**src/rtl/redmule_pkg.sv**
```systemverilog
// Shared RedMulE offload definitions: opcode constants, offload classes,
// and the default-geometry offload entry.
package redmule_pkg;

  localparam logic [6:0] MCNFIG      = 7'b0001011;
  localparam logic [6:0] MARITH      = 7'b0101011;
  localparam logic [6:0] ISOLDE      = 7'b1011011;
  localparam logic [6:0] ISOLDE_GEMM = 7'b0000001;

  localparam int unsigned OFFL_INSTR_W = 32;
  localparam int unsigned OFFL_DATA_W  = 32;
  localparam int unsigned OFFL_NUM_RS  = 3;
  localparam int unsigned OFFL_NUM_IMM = 4;
  localparam int unsigned OFFL_ID_W    = 4;

  typedef enum logic [1:0] {
    OFFL_NONE,
    OFFL_CFG,
    OFFL_ARITH,
    OFFL_GEMM
  } offl_class_e;

  typedef struct packed {
    logic [OFFL_INSTR_W-1:0]                   instr;
    logic [OFFL_NUM_RS-1:0][OFFL_DATA_W-1:0]   rs;
    logic [OFFL_NUM_IMM-1:0][OFFL_DATA_W-1:0]  imm;
    logic [OFFL_ID_W-1:0]                      id;
  } offl_entry_t;

  // ARITH and GEMM entries terminate a job; CFG entries only write config.
  function automatic logic offl_is_job(offl_class_e c);
    return (c == OFFL_ARITH) || (c == OFFL_GEMM);
  endfunction

endpackage

```
**src/rtl/redmule_offload_queue_if.sv**
```systemverilog
// Issue-side and replay-side handshake bundle of the offload queue.
interface redmule_offload_queue_if #(
  parameter int unsigned InstrWidth = 32,
  parameter int unsigned DataWidth  = 32,
  parameter int unsigned NumRs      = 3,
  parameter int unsigned NumImm     = 4,
  parameter int unsigned IdWidth    = 4
);
  logic                        in_valid_i;
  logic                        in_ready_o;
  logic                        in_accept_o;
  logic [InstrWidth-1:0]       in_instr_i;
  logic [NumRs*DataWidth-1:0]  in_rs_i;
  logic                        in_rs_valid_i;
  logic [NumImm*DataWidth-1:0] in_imm_i;
  logic                        in_imm_valid_i;
  logic [IdWidth-1:0]          in_id_i;

  logic                        out_valid_o;
  logic                        out_ready_i;
  logic [InstrWidth-1:0]       out_instr_o;
  logic [NumRs*DataWidth-1:0]  out_rs_o;
  logic [NumImm*DataWidth-1:0] out_imm_o;
  logic [IdWidth-1:0]          out_id_o;

  // Queue side.
  modport slave (
    input  in_valid_i, in_instr_i, in_rs_i, in_rs_valid_i, in_imm_i, in_imm_valid_i, in_id_i,
    output in_ready_o, in_accept_o,
    output out_valid_o, out_instr_o, out_rs_o, out_imm_o, out_id_o,
    input  out_ready_i
  );

  // Core / decoder side.
  modport master (
    output in_valid_i, in_instr_i, in_rs_i, in_rs_valid_i, in_imm_i, in_imm_valid_i, in_id_i,
    input  in_ready_o, in_accept_o,
    input  out_valid_o, out_instr_o, out_rs_o, out_imm_o, out_id_o,
    output out_ready_i
  );
endinterface

```
**src/rtl/redmule_offload_classify.sv**
```systemverilog
// Combinational classifier of an issue request into an offload class.
// wait_o flags a RedMulE opcode whose operands are not yet valid.
module redmule_offload_classify
  import redmule_pkg::*;
(
  input  logic [6:0]  opcode_i,
  input  logic [6:0]  funct7_i,
  input  logic        rs_valid_i,
  input  logic        imm_valid_i,
  output offl_class_e class_o,
  output logic        wait_o
);

  // Decode opcode/funct7 and operand validity into class and wait flag.
  always_comb begin
    class_o = OFFL_NONE;
    wait_o  = 1'b0;
    if (opcode_i == MCNFIG) begin
      if (rs_valid_i) class_o = OFFL_CFG;
      else            wait_o  = 1'b1;
    end else if (opcode_i == MARITH) begin
      if (rs_valid_i) class_o = OFFL_ARITH;
      else            wait_o  = 1'b1;
    end else if ((opcode_i == ISOLDE) && (funct7_i == ISOLDE_GEMM)) begin
      if (rs_valid_i && imm_valid_i) class_o = OFFL_GEMM;
      else                           wait_o  = 1'b1;
    end
  end

endmodule

```
**src/rtl/redmule_offload_queue.sv**
```systemverilog
// Offload queue: accepts classified XIF issue requests into a FIFO and
// replays them one at a time to the decoder over valid/ready.
module redmule_offload_queue
  import redmule_pkg::*;
#(
  parameter int unsigned Depth      = 4,
  parameter int unsigned InstrWidth = OFFL_INSTR_W,
  parameter int unsigned DataWidth  = OFFL_DATA_W,
  parameter int unsigned NumRs      = OFFL_NUM_RS,
  parameter int unsigned NumImm     = OFFL_NUM_IMM,
  parameter int unsigned IdWidth    = OFFL_ID_W
) (
  input  logic                         clk_i,
  input  logic                         rst_ni,
  input  logic                         clear_i,
  redmule_offload_queue_if.slave       bus,
  output logic [$clog2(Depth+1)-1:0]   count_o,
  output logic [$clog2(Depth+1)-1:0]   jobs_pending_o
);

  localparam int unsigned PtrW = $clog2(Depth);
  localparam int unsigned CntW = $clog2(Depth+1);

  typedef struct packed {
    logic                        job;
    logic [IdWidth-1:0]          id;
    logic [NumImm*DataWidth-1:0] imm;
    logic [NumRs*DataWidth-1:0]  rs;
    logic [InstrWidth-1:0]       instr;
  } entry_t;

  entry_t          mem_q [Depth];
  entry_t          head;
  logic [PtrW-1:0] wptr_q, wptr_d, rptr_q, rptr_d;
  logic [CntW-1:0] count_q, count_d, jobs_q, jobs_d;
  offl_class_e     cls;
  logic            op_wait, full, ready, accept, push, pop;

  redmule_offload_classify i_classify (
    .opcode_i    (bus.in_instr_i[6:0]),
    .funct7_i    (bus.in_instr_i[31:25]),
    .rs_valid_i  (bus.in_rs_valid_i),
    .imm_valid_i (bus.in_imm_valid_i),
    .class_o     (cls),
    .wait_o      (op_wait)
  );

  // Issue response: non-RedMulE requests are always consumed, RedMulE ones
  // only when there is room; a flush cycle consumes nothing.
  always_comb begin
    full   = (count_q == CntW'(Depth));
    ready  = 1'b0;
    accept = 1'b0;
    if (bus.in_valid_i && !clear_i && !op_wait) begin
      if (cls == OFFL_NONE) begin
        ready = 1'b1;
      end else begin
        ready  = !full;
        accept = !full;
      end
    end
    push = accept;
    pop  = (count_q != '0) && bus.out_ready_i;
  end

  // Pointer, occupancy and pending-job bookkeeping.
  always_comb begin
    wptr_d  = wptr_q;
    rptr_d  = rptr_q;
    count_d = count_q;
    jobs_d  = jobs_q;
    if (clear_i) begin
      wptr_d  = '0;
      rptr_d  = '0;
      count_d = '0;
      jobs_d  = '0;
    end else begin
      if (push) wptr_d = wptr_q + 1'b1;
      if (pop)  rptr_d = rptr_q + 1'b1;
      count_d = count_q + CntW'(push) - CntW'(pop);
      jobs_d  = jobs_q + CntW'(push && offl_is_job(cls))
                       - CntW'(pop && mem_q[rptr_q].job);
    end
  end

  // State registers and entry storage.
  always_ff @(posedge clk_i or negedge rst_ni) begin
    if (!rst_ni) begin
      wptr_q  <= '0;
      rptr_q  <= '0;
      count_q <= '0;
      jobs_q  <= '0;
      for (int unsigned i = 0; i < Depth; i++) mem_q[i] <= '0;
    end else begin
      wptr_q  <= wptr_d;
      rptr_q  <= rptr_d;
      count_q <= count_d;
      jobs_q  <= jobs_d;
      if (push) begin
        mem_q[wptr_q] <= '{job:   offl_is_job(cls),
                           id:    bus.in_id_i,
                           imm:   bus.in_imm_i,
                           rs:    bus.in_rs_i,
                           instr: bus.in_instr_i};
      end
    end
  end

  assign head            = mem_q[rptr_q];
  assign bus.in_ready_o  = ready;
  assign bus.in_accept_o = accept;
  assign bus.out_valid_o = (count_q != '0);
  assign bus.out_instr_o = head.instr;
  assign bus.out_rs_o    = head.rs;
  assign bus.out_imm_o   = head.imm;
  assign bus.out_id_o    = head.id;
  assign count_o         = count_q;
  assign jobs_pending_o  = jobs_q;

endmodule
```
**src/flat_wrapper.sv**
```systemverilog
// flat-port wrapper written by rule: the top's interface ports become plain ports
module redmule_offload_queue_flat import redmule_pkg::*;
#(
  parameter int unsigned Depth      = 4,
  parameter int unsigned InstrWidth = OFFL_INSTR_W,
  parameter int unsigned DataWidth  = OFFL_DATA_W,
  parameter int unsigned NumRs      = OFFL_NUM_RS,
  parameter int unsigned NumImm     = OFFL_NUM_IMM,
  parameter int unsigned IdWidth    = OFFL_ID_W
)
  (clk_i, rst_ni, clear_i, count_o, jobs_pending_o, bus_in_valid_i, bus_in_instr_i, bus_in_rs_i, bus_in_rs_valid_i, bus_in_imm_i, bus_in_imm_valid_i, bus_in_id_i, bus_in_ready_o, bus_in_accept_o, bus_out_valid_o, bus_out_instr_o, bus_out_rs_o, bus_out_imm_o, bus_out_id_o, bus_out_ready_i);
  redmule_offload_queue_if #(.InstrWidth(InstrWidth), .DataWidth(DataWidth), .NumRs(NumRs), .NumImm(NumImm), .IdWidth(IdWidth)) bus_i ();
  input  logic clk_i;
  input  logic rst_ni;
  input  logic clear_i;
  output logic [$clog2(Depth+1)-1:0] count_o;
  output logic [$clog2(Depth+1)-1:0] jobs_pending_o;
  input wire logic [$bits(bus_i.in_valid_i)-1:0] bus_in_valid_i;
  input wire logic [$bits(bus_i.in_instr_i)-1:0] bus_in_instr_i;
  input wire logic [$bits(bus_i.in_rs_i)-1:0] bus_in_rs_i;
  input wire logic [$bits(bus_i.in_rs_valid_i)-1:0] bus_in_rs_valid_i;
  input wire logic [$bits(bus_i.in_imm_i)-1:0] bus_in_imm_i;
  input wire logic [$bits(bus_i.in_imm_valid_i)-1:0] bus_in_imm_valid_i;
  input wire logic [$bits(bus_i.in_id_i)-1:0] bus_in_id_i;
  output wire logic [$bits(bus_i.in_ready_o)-1:0] bus_in_ready_o;
  output wire logic [$bits(bus_i.in_accept_o)-1:0] bus_in_accept_o;
  output wire logic [$bits(bus_i.out_valid_o)-1:0] bus_out_valid_o;
  output wire logic [$bits(bus_i.out_instr_o)-1:0] bus_out_instr_o;
  output wire logic [$bits(bus_i.out_rs_o)-1:0] bus_out_rs_o;
  output wire logic [$bits(bus_i.out_imm_o)-1:0] bus_out_imm_o;
  output wire logic [$bits(bus_i.out_id_o)-1:0] bus_out_id_o;
  input wire logic [$bits(bus_i.out_ready_i)-1:0] bus_out_ready_i;
  assign bus_i.in_valid_i = bus_in_valid_i;
  assign bus_i.in_instr_i = bus_in_instr_i;
  assign bus_i.in_rs_i = bus_in_rs_i;
  assign bus_i.in_rs_valid_i = bus_in_rs_valid_i;
  assign bus_i.in_imm_i = bus_in_imm_i;
  assign bus_i.in_imm_valid_i = bus_in_imm_valid_i;
  assign bus_i.in_id_i = bus_in_id_i;
  assign bus_in_ready_o = bus_i.in_ready_o;
  assign bus_in_accept_o = bus_i.in_accept_o;
  assign bus_out_valid_o = bus_i.out_valid_o;
  assign bus_out_instr_o = bus_i.out_instr_o;
  assign bus_out_rs_o = bus_i.out_rs_o;
  assign bus_out_imm_o = bus_i.out_imm_o;
  assign bus_out_id_o = bus_i.out_id_o;
  assign bus_i.out_ready_i = bus_out_ready_i;
  redmule_offload_queue #(.Depth(Depth), .InstrWidth(InstrWidth), .DataWidth(DataWidth), .NumRs(NumRs), .NumImm(NumImm), .IdWidth(IdWidth)) u_core (.clk_i(clk_i), .rst_ni(rst_ni), .clear_i(clear_i), .bus(bus_i), .count_o(count_o), .jobs_pending_o(jobs_pending_o));
endmodule
```
**config.mk**
```make
export PLATFORM = ihp-sg13g2
export DESIGN_NAME = redmule_offload_queue_flat
export DESIGN_NICKNAME = d
export VERILOG_FILES = /design/src/rtl/redmule_pkg.sv /design/src/rtl/redmule_offload_queue_if.sv /design/src/rtl/redmule_offload_classify.sv /design/src/rtl/redmule_offload_queue.sv /design/src/flat_wrapper.sv
export SDC_FILE = /design/constraint.sdc
export NUM_CORES = 2
export LEC_CHECK = 0
export ABC_AREA = 1
export BUFFER_PORTS_ARGS = -buffer_cell sg13g2_buf_2
export CAP_MARGIN = 0
export CORE_MARGIN = 20
export CORE_UTILIZATION = 50
export DETAILED_ROUTE_END_ITERATION = 16
export GPL_ROUTABILITY_DRIVEN = 0
export GPL_TIMING_DRIVEN = 0
export PLACE_DENSITY = 0.75
export SYNTH_ARGS = -nofsm -noshare
export SYNTH_HDL_FRONTEND = slang
export SYNTH_SLANG_ARGS = --single-unit
```
**constraint.sdc**
```tcl
create_clock -name clk_i -period 1.5 [get_ports clk_i]
set_input_delay 0.15 -clock clk_i [delete_from_list [all_inputs] [get_ports clk_i]]
set_output_delay 0.15 -clock clk_i [all_outputs]
set_load 0.01 [all_outputs]
```
-- After elaboration in Yosys (flattened, before gate mapping)
Cells that the tools add are included.
- bits in registers: 1054
- bits of input ports: 267
- output and inout bits: 269
- reduce and logical (&&, ||, !) cells: 16
- $add $sub $neg: 6
- order comparisons: 3
- muxes and demuxes: 27
- bitwise operators: 2
- equal/unequal tests: 7
- operator list (kind ; count):
    $bwmux W1044 ; 1
    $mux W261 ; 3
    $bmux W261 S2 ; 1
    $demux W261 S2 ; 1
    $mux W2 ; 9
    $mux W1 ; 10
    $logic_and A1 B1 Y1 ; 8
    $eq A7 B1 Y1 const B ; 1
    $eq A7 B4 Y1 const B ; 1
    $eq A7 B6 Y1 const B ; 1
    $eq A7 B7 Y1 const B ; 1
    $add A3 B1 Y3 ; 2
    $ge A3 B3 Y1 const B ; 2
    $mux W3 ; 2
    $not A2 Y3 ; 2
    $sub A3 B1 Y3 ; 2
    $add A2 B1 Y2 const B ; 2
    $eq A2 B2 Y1 const B ; 2
    $reduce_bool A2 Y1 ; 2
    $eq A3 B3 Y1 const B ; 1
    $logic_not A1 Y1 ; 3
    $lt A3 B1 Y1 const B ; 1
    $reduce_bool A3 Y1 ; 1
    $logic_not A2 Y1 ; 1
    $logic_or A1 B1 Y1 ; 1

-- Logic depth before layout (Yosys ltp)
- word-level depth: 12
- depth in mapped cells: 17
- depth with buffers taken out: 15

-- Modules after synthesis
From an unflattened synthesis, not the netlist that was laid out.
- cell total of the unflattened synthesis: 5241
- area total of the unflattened synthesis: 87495.1 sq um
- by module, submodules not included (module ; times used ; cells an instance ; area an instance (sq um)):
    redmule_offload_queue ; 1 ; 5199 ; 87153.9
    redmule_offload_classify ; 1 ; 42 ; 341.1

-- Least setup slack after synthesis
OpenSTA, ideal clock, no wires.
- kind: input port to flip-flop
- from: input bus_in_instr_i[6]
- to: register u_core.mem_q[529] (netlist bit)
- arrival time: 1.237 ns
- library setup time: 0.126 ns
- required time: 1.374 ns
- path slack: 0.137 ns
- stages on the path: 14
- buffers on the path: 5
- cell sequence: buf_8 nand2_2 nor2_2 nand2_2 nor3_2 nand2b_2 nand3_1 buf_2 nor3_2 inv_4 buf_8 buf_16 buf_8 o21ai_1
- word-level cells in the longest chain between the ends: 8
- elaborated cells between the ends (all ways): 15
- those cells by class: eq/ne (3); mux (8); reduce/logical (4)
- RTL lines (element ; RTL line ; RTL):
    from (decl) ; flat_wrapper.sv:19 ; input wire logic [$bits(bus_i.in_instr_i)-1:0] bus_in_instr_i;
    $eq A7 B7 Y1 ; redmule_offload_classify.sv:24 ; end else if ((opcode_i == ISOLDE) && (funct7_i == ISOLDE_GEMM)) begin
    $logic_and A1 B1 Y1 ; redmule_offload_classify.sv:24 ;
    $mux W2 or $mux W1 (tied branches) ; redmule_offload_classify.sv:24 ;
    $mux W2 or $mux W1 (tied branches) ; redmule_offload_classify.sv:21 ; end else if (opcode_i == MARITH) begin
    $mux W2 or $mux W1 (tied branches) ; redmule_offload_classify.sv:18 ; if (opcode_i == MCNFIG) begin
    $logic_not A2 Y1 or $logic_not A1 Y1 (tied branches) ; redmule_offload_queue.sv:55, redmule_offload_queue.sv:54 ;
    $mux W1 or $logic_and A1 B1 Y1 (tied branches) ; redmule_offload_queue.sv:55, redmule_offload_queue.sv:54 ;
    $mux W1 * ; redmule_offload_queue.sv:54 ; if (bus.in_valid_i && !clear_i && !op_wait) begin
    to (signal, indexed assignment) ; redmule_offload_queue.sv:100 ; mem_q[wptr_q] <= '{job: offl_is_job(cls),
    to (decl) ; redmule_offload_queue.sv:32 ; entry_t mem_q [Depth];
Mark *: on every way between the ends. The rest lies on a longest branch, timed or not.
A chain may end at the register's enable or synchronous reset.

-- Worst setup path in the final report
- from: register u_core.rptr_q[1]
- to: output bus_out_imm_o[124]
- word-level cells in the longest chain between the ends: 4
- RTL lines (element ; RTL line ; RTL):
    from (decl) ; redmule_offload_queue.sv:34 ; logic [PtrW-1:0] wptr_q, wptr_d, rptr_q, rptr_d;
    from (signal assigned) ; redmule_offload_queue.sv:96 ; rptr_q <= rptr_d;
    $not A2 Y3 (not written as such) ; redmule_offload_queue.sv:109 ; assign head = mem_q[rptr_q];
    $bmux W261 S2 ; redmule_offload_queue.sv:109 ;
    $mux W261 (not written as such) (2 in a row) ; redmule_offload_queue.sv:109 ;
    to (decl) ; flat_wrapper.sv:30 ; output wire logic [$bits(bus_i.out_imm_o)-1:0] bus_out_imm_o;
No other way between the ends. The select of a mux whose other input is x is not followed.

==> summary.txt <==
run status = finished with violations
failing checks = fanout limit, setup timing
WHS = 0.113 ns
layout cell share with drive strength beyond 1 = 0.294
critical path arrival = 1.68 ns
die width = 457 µm
Top FF cell, synth = dfrbpq_1
YS warnings = 1
share of the core filled with cells = 0.750
Final HPWL DP = 187,000 µm
vias per cell = 7.28
Die Y = 457 µm
cell area after synthesis = 87,000 µm²
total power per unit cell area = 636 nW/µm²
Leak = 4190 nW
Peak VDD IR = 0.0235 V
Core Box Area = 172,000 µm²
CTS sink cnt = 1,054
final worst-path cycle share = 1.22
Final TNS setup = -85.85 ns
clock-pin slew on the worst setup and hold paths = 0.02 ns
most frequent cells after synthesis = nand2_1 (1,569), dfrbpq_1 (1,054), o21ai_1 (1,033)
CTS Buf Count = 181
row cnt = 109
Post-Syn Instances = 5,215
global route overflow = 0
Setup Viol. Count Final = 856
endpoint class of the critical path = primary output
antenna cells = 0
count leader, synth = nand2_1
fmax = 546 MHz
Netlist cell types = 27
Slew Limit Headroom = 0.847
Tmin final = 1.83 ns
register area share after synthesis = 0.594
antenna viol nets, final = 0
FILL cells = 6,003
synth top area cells = dfrbpq_1 (59%), nand2_1 (13%), o21ai_1 (11%)
worst slew pin tran = 0.383 ns
Final nets = 7,255
vias in the first global route = 45,800
TritonCTS clock tree = built
CP Launch Type = flip-flop
Worst-Skew Late Latency = 0.42 ns
Die Footprint = 209,000 µm²
max_cap viols = 0
fin worst setup slack = -0.333 ns
Clock Tree Root = buf_16
total power = 0.0820 W
flip-flop and latch area = 51,600 µm²
Total GRT Usage = 0.151
PortBufs = 533
Hold WC Path Type = input port to flip-flop
WL/cell = 42.0 µm
Mapped Nets = 5,482
initial DRC count = 4,998
H-tree depth = 5
Final Max Tran Viols = 0
vias post-DR = 50,900
RSZ-0062 raised after global routing = yes
Setup CP Type = flip-flop to primary output
Max FO, Critical Path = 7
DRT Metal2 WL = 137,000 µm
Max clock buf depth = 4
I/O Pins = 536
initial antenna violation count = 5
post-route clock skew = 0.0178 ns
post-synth top area share = 0.594
#FFs+latches synth = 1,054
largest net degree at the start of global routing = 17
drt total wl = 294,000 µm
final hold violation count = 0
first-pass GRT wire length = 367,000 µm
syn_area_per_cell = 16.7 µm²
Syn-to-layout area delta = 48.0%
pins over their fanout limit = 1
TritonRoute pass-1 iters = 6
Yosys top cell by area = dfrbpq_1
area of the multi-input gates = 31,000 µm²
Starting Density = 0.507
Req. time, crit path = 1.35 ns
TAP cells = 0
Remaining DRCs = 0
Metal4 WL = 32,900 µm
Metal3 WL = 121,000 µm
## per-layer routing
layer / up-vias / share of wire / GRT usage
Metal5: - / 0.0077 / 0.000840
Metal4: 143 / 0.11 / 0.00986
Metal1: 22000 / - / -
Metal3: 4078 / 0.41 / 0.243
Metal2: 24700 / 0.47 / 0.365
## what timing repair did
action | in CTS | in global routing
hold endpoints to repair | 1027 | 1
pin swaps | 71 | 288
setup endpoints to repair | 1310 | 1320
hold buffers | 257 | 1
setup buffers | 21 | 214
gates resized for setup | 713 | 1597
## sequential cells by signal, summed over array words and instances (netlist names)
name and cells:
u_core.count_o 3, u_core.wptr_q 2, u_core.rptr_q 2, u_core.mem_q 1044, u_core.jobs_pending_o 3
## stage by stage
| step | cells | setup WS (ns) | instance area, µm² |
|---|---|---|---|
| after floorplan | 5215 | 0.137 | 87000 |
| after global placement | 5748 | -12.15 | 91800 |
| after detailed placement | 6329 | -1.38 | 96100 |
| after CTS | 6791 | -0.360 | 113000 |
| after global routing | 6991 | -0.464 | 129000 |
| final | 6991 | -0.333 | 129000 |
## final cells by class
class | count | share of cell area
multi-input cells | 3466 | 0.240
clock inverters | 1 | 0.0000563
inverters | 284 | 0.0124
plain buffers | 397 | 0.0774
clock buffers | 185 | 0.0652
flip-flops and latches | 1054 | 0.401
repair buffers | 1604 | 0.204
## worst max-delay path, cell delays in order, from the launching register on
cell	delay [ns]
dfrbpq_2	0.20
buf_16	0.09
inv_8	0.03
buf_16	0.06
buf_16	0.08
buf_16	0.07
buf_16	0.06
buf_16	0.06
buf_16	0.07
a21oi_2	0.03
a22oi_1	0.31
buf_2	0.19
## power breakdown
group	internal, W	switching (W)
Sequential	0.0387	0.000212
Clock	0.0180	0.00929
Combinational	0.00799	0.00784
Total	0.0646	0.0173
## path summary, 6_finish.rpt
check	start	end	slack [ns]	cells after the start
hold / removal	clear_i	u_core.count_o[1]$_DFF_PN0_	0.11	4
setup reg to reg	u_core.count_o[2]$_DFF_PN0_	u_core.mem_q[521]$_DFFE_PN0P_	-0.18	12
max in group asynchronous	rst_ni	u_core.mem_q[371]$_DFFE_PN0P_	-0.08	7
hold reg to reg	u_core.mem_q[263]$_DFFE_PN0P_	u_core.mem_q[263]$_DFFE_PN0P_	0.28	1
setup / recovery	u_core.rptr_q[1]$_DFFE_PN0P_	bus_out_imm_o[124]	-0.33	11
min in group asynchronous	rst_ni	u_core.mem_q[940]$_DFFE_PN0P_	0.52	3
## placed cells by master (no fill, tap or decap), drive strengths merged
master / count
a21oi: 527
nand2b: 14
nor3: 12
nand3: 8
dfrbpq: 1054
and3: 1
nor2b: 9
nand2: 1575
xor2: 1
nand3b: 1
dlygate4sd3: 258
o21ai: 1033
a22oi: 261
nor2: 22
buf: 1928
inv: 285
xnor2: 2
## kinds of logic after synthesis
kind of cell	synth area share
compound gates	0.195
xor+xnor	0.000501
buf+inv	0.0719
flops	0.594
simple gates	0.139
Power figures use the tool's default switching activity.
